<file path="src/rtl/spi_slave_param.sv">
// Parametrised full-duplex SPI slave clocked directly by the serial clock.
// Supports back-to-back frames under one chip select, abort detection and TX underrun reporting.
module spi_slave_param #(
    parameter int unsigned DATA_WIDTH = 12,
    parameter bit          LSB_FIRST  = 1'b1
) (
    input  logic                  sync_clock,
    input  logic                  rst,
    input  logic                  cs,
    input  logic                  mosi,
    output logic                  miso,
    input  logic [DATA_WIDTH-1:0] tx_data,
    input  logic                  tx_load,
    output logic                  tx_pending,
    output logic [DATA_WIDTH-1:0] rx_data,
    output logic                  rx_valid,
    output logic                  busy,
    output logic                  frame_err,
    output logic                  tx_underrun
);
    localparam int unsigned      CNT_W    = $clog2(DATA_WIDTH + 1);
    localparam logic [CNT_W-1:0] LAST_BIT = CNT_W'(DATA_WIDTH - 1);

    typedef enum logic {IDLE, SHIFT} state_t;

    state_t                state;
    logic [CNT_W-1:0]      bit_cnt;
    logic [DATA_WIDTH-1:0] rx_shift;
    logic [DATA_WIDTH-1:0] tx_shift;
    logic [DATA_WIDTH-1:0] tx_buf;
    logic [DATA_WIDTH-1:0] rx_next_c;
    logic [DATA_WIDTH-1:0] tx_next_c;
    logic                  last_bit_c;
    logic                  frame_start_c;

    // Shift direction follows the configured bit order for both RX and TX.
    always_comb begin
        rx_next_c = rx_shift;
        tx_next_c = tx_shift;
        if (LSB_FIRST) begin
            rx_next_c = {mosi, rx_shift[DATA_WIDTH-1:1]};
            tx_next_c = tx_shift >> 1;
        end else begin
            rx_next_c = {rx_shift[DATA_WIDTH-2:0], mosi};
            tx_next_c = tx_shift << 1;
        end
    end

    // The last-bit edge reloads TX for a possible back-to-back frame, so it consumes the buffer too.
    assign last_bit_c    = (state == SHIFT) && !cs && (bit_cnt == LAST_BIT);
    assign frame_start_c = !cs && ((state == IDLE) || last_bit_c);

    assign miso = ~cs & (LSB_FIRST ? tx_shift[0] : tx_shift[DATA_WIDTH-1]);

    always_ff @(posedge sync_clock) begin
        if (rst) begin
            state       <= IDLE;
            bit_cnt     <= '0;
            rx_shift    <= '0;
            rx_data     <= '0;
            tx_buf      <= '0;
            tx_shift    <= '0;
            tx_pending  <= 1'b0;
            rx_valid    <= 1'b0;
            frame_err   <= 1'b0;
            tx_underrun <= 1'b0;
            busy        <= 1'b0;
        end else begin
            rx_valid    <= 1'b0;
            frame_err   <= 1'b0;
            tx_underrun <= 1'b0;

            // A load on the consuming edge wins: the old word goes out, the new one stays pending.
            if (tx_load) begin
                tx_buf     <= tx_data;
                tx_pending <= 1'b1;
            end else if (frame_start_c) begin
                tx_pending <= 1'b0;
            end
            if (frame_start_c && !tx_pending) begin
                tx_underrun <= 1'b1;
            end

            case (state)
                IDLE: begin
                    if (cs) begin
                        tx_shift <= tx_buf;
                    end else begin
                        rx_shift <= rx_next_c;
                        tx_shift <= tx_next_c;
                        bit_cnt  <= CNT_W'(1);
                        state    <= SHIFT;
                        busy     <= 1'b1;
                    end
                end
                SHIFT: begin
                    if (cs) begin
                        state   <= IDLE;
                        busy    <= 1'b0;
                        bit_cnt <= '0;
                        if (bit_cnt != '0) begin
                            frame_err <= 1'b1;
                        end
                    end else if (last_bit_c) begin
                        rx_shift <= rx_next_c;
                        rx_data  <= rx_next_c;
                        rx_valid <= 1'b1;
                        bit_cnt  <= '0;
                        tx_shift <= tx_buf;
                    end else begin
                        rx_shift <= rx_next_c;
                        tx_shift <= tx_next_c;
                        bit_cnt  <= bit_cnt + CNT_W'(1);
                    end
                end
            endcase
        end
    end
endmodule

</file>
<file path="config.mk">
export PLATFORM = asap7
export DESIGN_NAME = spi_slave_param
export DESIGN_NICKNAME = d
export VERILOG_FILES = /design/src/rtl/spi_slave_param.sv
export SDC_FILE = /design/constraint.sdc
export NUM_CORES = 1
export LEC_CHECK = 0
export BUFFER_PORTS_ARGS = -buffer_cell BUFx4_ASAP7_75t_R
export CELL_PAD_IN_SITES_DETAIL_PLACEMENT = 1
export CELL_PAD_IN_SITES_GLOBAL_PLACEMENT = 1
export CORE_MARGIN = 2
export CORE_UTILIZATION = 42
export CORNER = WC
export DETAILED_ROUTE_END_ITERATION = 10
export GPL_TIMING_DRIVEN = 0
export PLACE_DENSITY_LB_ADDON = 0.1
export SETUP_SLACK_MARGIN = 20.0
export SYNTH_ARGS = -nofsm -noshare
export SYNTH_HDL_FRONTEND = slang
export SYNTH_SLANG_ARGS = --single-unit
</file>
<file path="constraint.sdc">
# times in ps, capacitances in fF
create_clock -name sync_clock -period 370 [get_ports sync_clock]
set_input_delay 37 -clock sync_clock [delete_from_list [all_inputs] [get_ports sync_clock]]
set_output_delay 37 -clock sync_clock [all_outputs]
set_load 10 [all_outputs]
</file>
==> results of run 1 <==
final cells by class:
cell class              count  area [um^2]  share of cell area (%)
plain buffers              51         4.33                    9.19
clock buffers              15         1.40                    2.97
clock inverters             1       0.0729                   0.155
inverters                  35         1.56                    3.31
multi-input cells         149         16.2                    34.5
flip-flops and latches     57         16.6                    35.3
well taps                  70         2.04                    4.33
repair buffers             51         4.84                    10.3
critical path: cells and delay by family, from the launching register on:
kind                   cells  cell delay [ps]
and+or+nand+nor            3              117
DFF                        1               88
buffers and inverters      4              127
AOI/OAI and AO/OA          1               40
flip-flops by register name, indices dropped and copies added (netlist names):
signal / flops
bit_cnt: 4
busy: 1
frame_err: 1
rx_data: 12
rx_shift: 11
rx_valid: 1
state: 1
tx_buf: 12
tx_pending: 1
tx_shift: 12
tx_underrun: 1
per-stage QoR:
stage	power, mW	setup slack, ps
floorplan	0.193	-18.2
global placement	0.201	-37.3
detailed placement	0.202	-39.0
CTS	0.297	-24.9
global route	0.305	-37.0
finish	0.295	-24.4
layer usage:
metal | global-route usage [%] | vias to the layer above | part of all wire [%]
M1 | - | 1083 | -
M2 | 10.5 | 1435 | 41
M3 | 10.6 | 78 | 48
M4 | 2.10 | 28 | 6.8
M5 | 2.11 | 0 | 3.5
M6 | 0 | 0 | 0
M7 | 0 | - | 0
how the worst min path moves through the flow:
stage / endpoint / slack (ps)
detailed placement: state / 77
finish: tx_shift[1] / 19
floorplan: state / 32
global placement: state / 76
global route: tx_shift[0] / 12
CTS: tx_shift[1] / 16
logic make-up after synthesis:
logic type,after synthesis,share of synthesized area [%]
DFF,57,42.7
and+or+nand+nor,73,16.6
xor gates and xnor gates,1,0.412
adders and majority gates,1,0.337
buffers and inverters,91,15.9
AOI/OAI and AO/OA,74,24.1
where the power goes:
group / leakage, nW / switching (mW) / internal, mW
Combinational: 460 / 0.0189 / 0.0223
Clock: 22.7 / 0.0509 / 0.0474
Sequential: 155 / 0.00465 / 0.150
Total: 637 / 0.0745 / 0.220
Yosys cell counts:
master,count,area (um^2)
AO21x1,6,0.525
OR5x1,1,0.117
OR2x2,5,0.437
OR3x1,4,0.350
OAI22x1,3,0.437
AOI21x1,2,0.233
AO221x1,8,1.17
MAJx2,1,0.131
OA21x2,5,0.510
OA22x2,1,0.146
NAND2x1,37,3.24
OR4x1,1,0.102
BUFx6f,4,0.583
AOI211x1,11,1.92
AND4x1,1,0.102
INVx1,35,1.53
AND3x1,10,0.875
AND2x2,7,0.612
OA211x2,37,4.32
BUFx2,38,2.77
BUFx4f,2,0.233
BUFx3,12,1.05
AO32x1,1,0.117
DFFHQNx1,57,16.6
NOR2x1,7,0.612
XNOR2x2,1,0.160
repair_timing:
action | in CTS | in global routing
endpoints found under the setup margin | 27 | 28
hold endpoints to repair | 6 | 0
hold buffers | 3 | 0
resized for setup | 5 | 4
setup buffers | 12 | 3
pin swaps | 1 | 1
==> key figures, run 1 <==
Outcome
  • Outcome: complete, but fails checks
  • Failing checks: setup timing

Place
  • PortBufs: 33
  • Hpwl dp: 531 um
  • DP Area: 44.4 um^2
  • Routability congestion estimate: 0.525
  • Placed insts: 400

Job
  • Max cap viols: 0

Timing
  • Hold WS: 18.6 ps
  • RSZ-0062 raised after global routing: yes
  • Rel. slew slack: 65.3%
  • Post-layout min period: 394 ps
  • Worst-Margin Slew: 111 ps
  • Worst Clk Skew: 8.75 ps
  • Fmax: 2540 MHz
  • Crit share post-route: 107%
  • Final Setup Violations: 21
  • Setup ws final: -24.4 ps
  • Final Hold Fails: 0
  • Slew Limit Fails: 0
  • Setup TNS: -326 ps

Critical path
  • Max stage delay on crit path: 88 ps
  • Reg-to-reg endpoint: rx_data[10]
  • Critical Path RT: 444 ps
  • Crit start category: register
  • R2r startpoint: bit_cnt[0]
  • Setup Crit Path Kind: register to register
  • CP max FO: 10
  • WP data arrival: 469 ps
  • Critical path's slowest cell: DFFHQNx1
  • Critical Path End: rx_data[10]
  • R2R depth: 8
  • Crit path cell chain: BUFx6f > OR2x2 > OR5x1 > BUFx6f > BUFx12f > NAND2x1 > OA211x2 > BUFx3
  • Most frequent CP cell: BUFx6f
  • Crit path from: bit_cnt[0]
  • R2R Setup Slk: -24 ps
  • CP endpoint kind: register

Route
  • Total number of vias: 2,624
  • Routed WL per cell: 1.71 um
  • Routed M2 length: 302 um
  • M4 WL: 50 um
  • Drt total wl: 734 um
  • Vias per cell: 6.12
  • DRT iter0 DRCs: 52
  • Routed wl M3: 355 um
  • Antenna viol nets, final: 0
  • DR pass1 iterations: 4
  • DRC viols: 0

GRT
  • Total track usage: 5.20%
  • Final global-route overflow total: 0
  • Vias in the first global route: 2,627
  • Global-route wire length before repair: 1210 um
  • Largest net degree at the start of global routing: 11

Cells and area
  • Final core utilization: 52.2%
  • Ant diodes: 0
  • Nets: 371
  • Commonest non-fill, non-tap cell in the layout: BUFx2
  • Fraction of layout cells with a size suffix above 1: 50.1%
  • Most frequent cells in the layout: BUFx2 (64), DFFHQNx1 (57), OA211x2 (37)
  • Post-Layout Cell Count: 429
  • # fillers: 651
  • Cell area after layout: 47.1 um^2
  • P&R area growth vs syn: 21.1%

Clock network
  • Clock slew at reported path FFs: 47 ps
  • Number of buffers created by CTS: 9
  • CTS Sinks: 57
  • Clk root buf: BUFx2
  • CTS tree: built
  • H-tree depth: 3
  • Worst skew pair latency: 92 ps
  • Bufs on Longest Clock Path: 2

Floorplanning
  • Die Area: 186 um^2
  • Ports: 35
  • Die width: 13.6 um
  • Die Height: 13.6 um
  • Core outline area: 90.3 um^2
  • Cell Rows: 35
  • Initial core utilization: 43.1%

Hold path
  • Hold Crit Depth: 4
  • Hold path start: rst
  • HP Class: input pin to register

Synth
  • Synth Instances: 297
  • Ys Warns: 1
  • FF+latch count, synth: 57
  • Syn_nets: 314
  • Average size of a mapped cell: 0.131 um^2
  • Mapped Area: 38.9 um^2
  • Netlist cell types: 26
  • Share of the yosys chip area belonging to registers: 42.7%

Pwr
  • Leak pwr: 637 nW
  • PwrDens: 6260 nW/um^2
  • VDD IR max: 1.83 mV
Note: power is estimated with default switching activity, not from simulation.
==> run 2, diff against run 1 <==
MAX_ROUTING_LAYER = M5   (was unset)
SKIP_CTS_REPAIR_TIMING = 1   (was unset)
==> key figures, run 2 (same netlist as run 1, synthesis figures left out) <==
Place
  • Hpwl dp: 531 um
  • PortBufs: 33
  • Routability congestion estimate: 0.556
  • Pre-CTS WS: -39.0 ps
  • DP Area: 44.4 um^2
  • Placed insts: 400

Critical path
  • CP max FO: 7
  • Max stage delay on crit path: 88 ps
  • R2R depth: 7
  • Crit path from: bit_cnt[0]
  • Cell family with most CP delay: simple AND/OR/NAND/NOR gates
  • Crit start category: register
  • Crit path cell chain: BUFx6f > OR2x2 > OR5x1 > BUFx6f > BUFx12f > NAND2x2 > OA211x2
  • Critical Path RT: 443 ps
  • Setup Crit Path Kind: register to register
  • Reg-to-reg endpoint: rx_data[10]
  • CP endpoint kind: register
  • CP Depth: 7
  • Critical Path End: rx_data[10]
  • R2r startpoint: bit_cnt[0]
  • R2R Setup Slk: -33 ps
  • WP data arrival: 477 ps
  • Most frequent CP cell: BUFx6f
  • WP buf/inv: 3
  • Critical path's slowest cell: DFFHQNx1

GRT
  • Global-route wire length before repair: 1170 um
  • Vias in the first global route: 2,562
  • Largest net degree at the start of global routing: 11
  • Final global-route overflow total: 0
  • Total track usage: 6.59%

Route
  • Routed WL per cell: 1.80 um
  • DR pass1 iterations: 3
  • Drt total wl: 773 um
  • Vias per cell: 6.13
  • DRT iter0 DRCs: 59
  • DRC viols: 0
  • Total number of vias: 2,628
  • Antenna viol nets, final: 0

Timing
  • Crit share post-route: 109%
  • Slew Limit Fails: 0
  • RSZ-0062 raised after global routing: yes
  • Fmax: 2480 MHz
  • Worst Clk Skew: 8.69 ps
  • Post-layout min period: 403 ps
  • Setup TNS: -622 ps
  • Setup ws final: -33.2 ps
  • Rel. slew slack: 66.1%
  • Worst-Margin Slew: 109 ps
  • Final Hold Fails: 0
  • Final Setup Violations: 25

Floorplanning
  • Die width: 13.6 um
  • Initial core utilization: 43.1%
  • Die Height: 13.6 um
  • Die Area: 186 um^2
  • Ports: 35
  • Core outline area: 90.3 um^2
  • Cell Rows: 35

Pwr
  • Leak pwr: 648 nW
  • PwrDens: 6210 nW/um^2
  • Seq pwr share: 52.3%
  • VDD IR max: 1.81 mV
  • Cell internal pwr: 0.220 mW
  • Psw: 0.0754 mW
  • Clock power frac: 33.4%
  • Final Power: 0.296 mW
  • Sw frac: 25.5%
  • Combinational power share: 14.3%

Hold path
  • Hold Crit Depth: 4
  • Hold path start: rst
  • HP Class: input pin to register

Clock network
  • H-tree depth: 3
  • Clk root buf: BUFx2
  • Clock slew at reported path FFs: 47 ps
  • Number of buffers created by CTS: 9
  • Worst skew pair latency: 94 ps
  • CTS tree: built
  • CTS Sinks: 57
  • Bufs on Longest Clock Path: 2

Cells and area
  • Ant diodes: 0
  • Nets: 371
  • Most frequent cells in the layout: BUFx2 (68), DFFHQNx1 (57), OA211x2 (37)
  • Largest registers: rx_data (12), tx_buf (12), tx_shift (12)
  • Commonest non-fill, non-tap cell in the layout: BUFx2
  • Fraction of layout cells with a size suffix above 1: 51.3%
  • Cell area after layout: 47.7 um^2
  • P&R area growth vs syn: 22.6%
  • Post-Layout Cell Count: 429

Job
  • Max cap viols: 0

Outcome
  • Outcome: complete, but fails checks
  • Failing checks: setup timing
-- run 2: worst min path at each step --
stage	endpoint	slack, ps
global placement	state	76
global route	tx_shift[1]	10
floorplan	state	32
CTS	state	-30
detailed placement	state	77
finish	tx_shift[1]	14
-- run 2: area by class of cell --
| type | count | area (um^2) |
|---|---|---|
| buffer | 43 | 3.81 |
| sequential | 57 | 16.6 |
| fill | 629 | 42.6 |
| clock inverter | 1 | 0.0729 |
| timing repair buffer | 59 | 5.72 |
| tap | 70 | 2.04 |
| clock buffer | 15 | 1.40 |
| inverter | 35 | 1.56 |
| multi-input combinational | 149 | 16.5 |
-- run 2: per-layer routing --
layer	track usage, %	up-vias	wire (um)
M1	-	1083	-
M2	9.97	1438	307
M3	9.99	78	371
M4	2.51	29	60
M5	2.35	0	33
M6	-	0	0
M7	-	-	0
-- run 2: power groups by stage --
stage	Combinational [mW]	Clock, mW	Sequential, mW
floorplan	0.0325	0	0.160
global placement	0.0404	0	0.161
detailed placement	0.0407	0	0.161
CTS	0.0409	0.100	0.155
global route	0.0446	0.105	0.155
finish	0.0424	0.0990	0.155
-- run 2: worst min-delay path, stage by stage --
cell and delay, ps:
BUFx2 19, BUFx4 37, AO221x1 30, AOI211x1 13
-- run 2: per-stage QoR --
step	utilization, %	hold WS [ps]
floorplan	-	31.9
global placement	49.2	76.2
detailed placement	49.2	76.7
CTS	50.8	-29.6
global route	52.8	10.5
finish	52.8	14.5
==> run 3, diff against run 2 <==
MAX_ROUTING_LAYER = unset   (was M5)
==> key figures, run 3 (same netlist as run 1, synthesis figures left out) <==
Outcome
  • Outcome: complete, but fails checks
  • Failing checks: setup timing

Critical path
  • Critical Path RT: 443 ps
  • Crit path cell chain: BUFx6f > OR2x2 > OR5x1 > BUFx6f > BUFx12f > NAND2x2 > OA211x2
  • Max stage delay on crit path: 88 ps
  • Cell family with most CP delay: simple AND/OR/NAND/NOR gates
  • CP max FO: 7
  • Setup Crit Path Kind: register to register
  • Critical path's slowest cell: DFFHQNx1
  • WP buf/inv: 3
  • WP data arrival: 475 ps
  • Most frequent CP cell: BUFx6f
  • CP endpoint kind: register
  • Crit start category: register

Clock network
  • H-tree depth: 3
  • Bufs on Longest Clock Path: 2
  • Clock slew at reported path FFs: 47 ps
  • Worst skew pair latency: 93 ps
  • CTS Sinks: 57
  • Number of buffers created by CTS: 9
  • CTS tree: built
  • Clk root buf: BUFx2

Cells and area
  • P&R area growth vs syn: 22.4%
  • Ant diodes: 0
  • Cell area after layout: 47.6 um^2
  • Most frequent cells in the layout: BUFx2 (67), DFFHQNx1 (57), OA211x2 (37)
  • Nets: 370
  • Post-Layout Cell Count: 428
  • # fillers: 632
  • Fraction of layout cells with a size suffix above 1: 51.1%
  • Commonest non-fill, non-tap cell in the layout: BUFx2
  • Largest registers: rx_data (12), tx_buf (12), tx_shift (12)

Place
  • PortBufs: 33
  • DP Area: 44.4 um^2
  • Placed insts: 400
  • Hpwl dp: 531 um
  • Routability congestion estimate: 0.525

Floorplanning
  • Die Area: 186 um^2
  • Initial core utilization: 43.1%
  • Die width: 13.6 um
  • Ports: 35
  • Die Height: 13.6 um
  • Cell Rows: 35
  • Core outline area: 90.3 um^2

Route
  • Drt total wl: 767 um
  • Total number of vias: 2,696
  • Vias per cell: 6.30
  • M4 WL: 53 um
  • DR pass1 iterations: 4
  • Routed WL per cell: 1.79 um
  • DRC viols: 0
  • Routed M2 length: 307 um
  • Routed wl M3: 380 um
  • Antenna viol nets, final: 0
  • DRT iter0 DRCs: 56

Timing
  • Crit share post-route: 109%
  • Hold WS: 18.1 ps
  • Worst-Margin Slew: 111 ps
  • RSZ-0062 raised after global routing: yes
  • Rel. slew slack: 65.2%
  • Final Hold Fails: 0
  • Fmax: 2480 MHz
  • Setup ws final: -32.9 ps
  • Final Setup Violations: 25
  • Post-layout min period: 403 ps
  • Worst Clk Skew: 8.36 ps
  • Slew Limit Fails: 0

Pwr
  • Leak pwr: 647 nW
  • PwrDens: 6210 nW/um^2
  • Final Power: 0.296 mW
  • VDD IR max: 1.81 mV

GRT
  • Vias in the first global route: 2,543
  • Largest net degree at the start of global routing: 11
  • Final global-route overflow total: 0
  • Global-route wire length before repair: 1180 um
  • Total track usage: 5.06%

Hold path
  • HP Class: input pin to register

Job
  • Max cap viols: 0
[run 3: cell count changes in the layout (fill, tap and decap cells not counted), sizes merged]
cell	delta
BUF	-1
[run 3: layout make-up]
type	count	area [um^2]	share of cell area, %
plain buffers	43	3.81	7.99
repair buffers	58	5.64	11.8
flip-flops and latches	57	16.6	34.9
clock inverters	1	0.0729	0.153
well taps	70	2.04	4.29
inverters	35	1.56	3.28
clock buffers	15	1.40	2.94
multi-input cells	149	16.5	34.6
[run 3: routing by layer]
layer,track usage [%],share of wire [%]
M7,0,0
M6,0,0
M5,2.04,3.4
M4,2.16,6.9
M3,10.2,50
M2,10.3,40
[run 3: stage by stage]
step / util [%] / worst slack (ps) / setup TNS (ps)
detailed placement: 49.2 / -39.0 / -621
global placement: 49.2 / -37.3 / -593
floorplan: - / -18.2 / -167
finish: 52.7 / -32.9 / -624
CTS: 50.8 / -46.3 / -881
global route: 52.7 / -43.8 / -905
[run 3: worst reg2reg max path: stages (launching register included)]
cell      delay [ps]
DFFHQNx1          88
BUFx6f            35
OR2x2             38
OR5x1             83
BUFx6f            45
BUFx12f           35
NAND2x2           18
OA211x2           40
[run 3: worst paths after layout]
kind                       to  startpoint  cells after the start  slack [ps]
setup / recovery  rx_data[10]  bit_cnt[0]                      7         -33
hold / removal    tx_shift[1]         rst                      4          18
setup reg to reg  rx_data[10]  bit_cnt[0]                      7         -33
hold reg to reg   tx_shift[4]   tx_buf[4]                      1          86
[run 3: report_power, final]
group          total (mW)  switching, mW  internal [mW]
sequential          0.155        0.00475          0.150
clock              0.0984         0.0510         0.0474
combinational      0.0424         0.0191         0.0228
total               0.296         0.0749          0.220
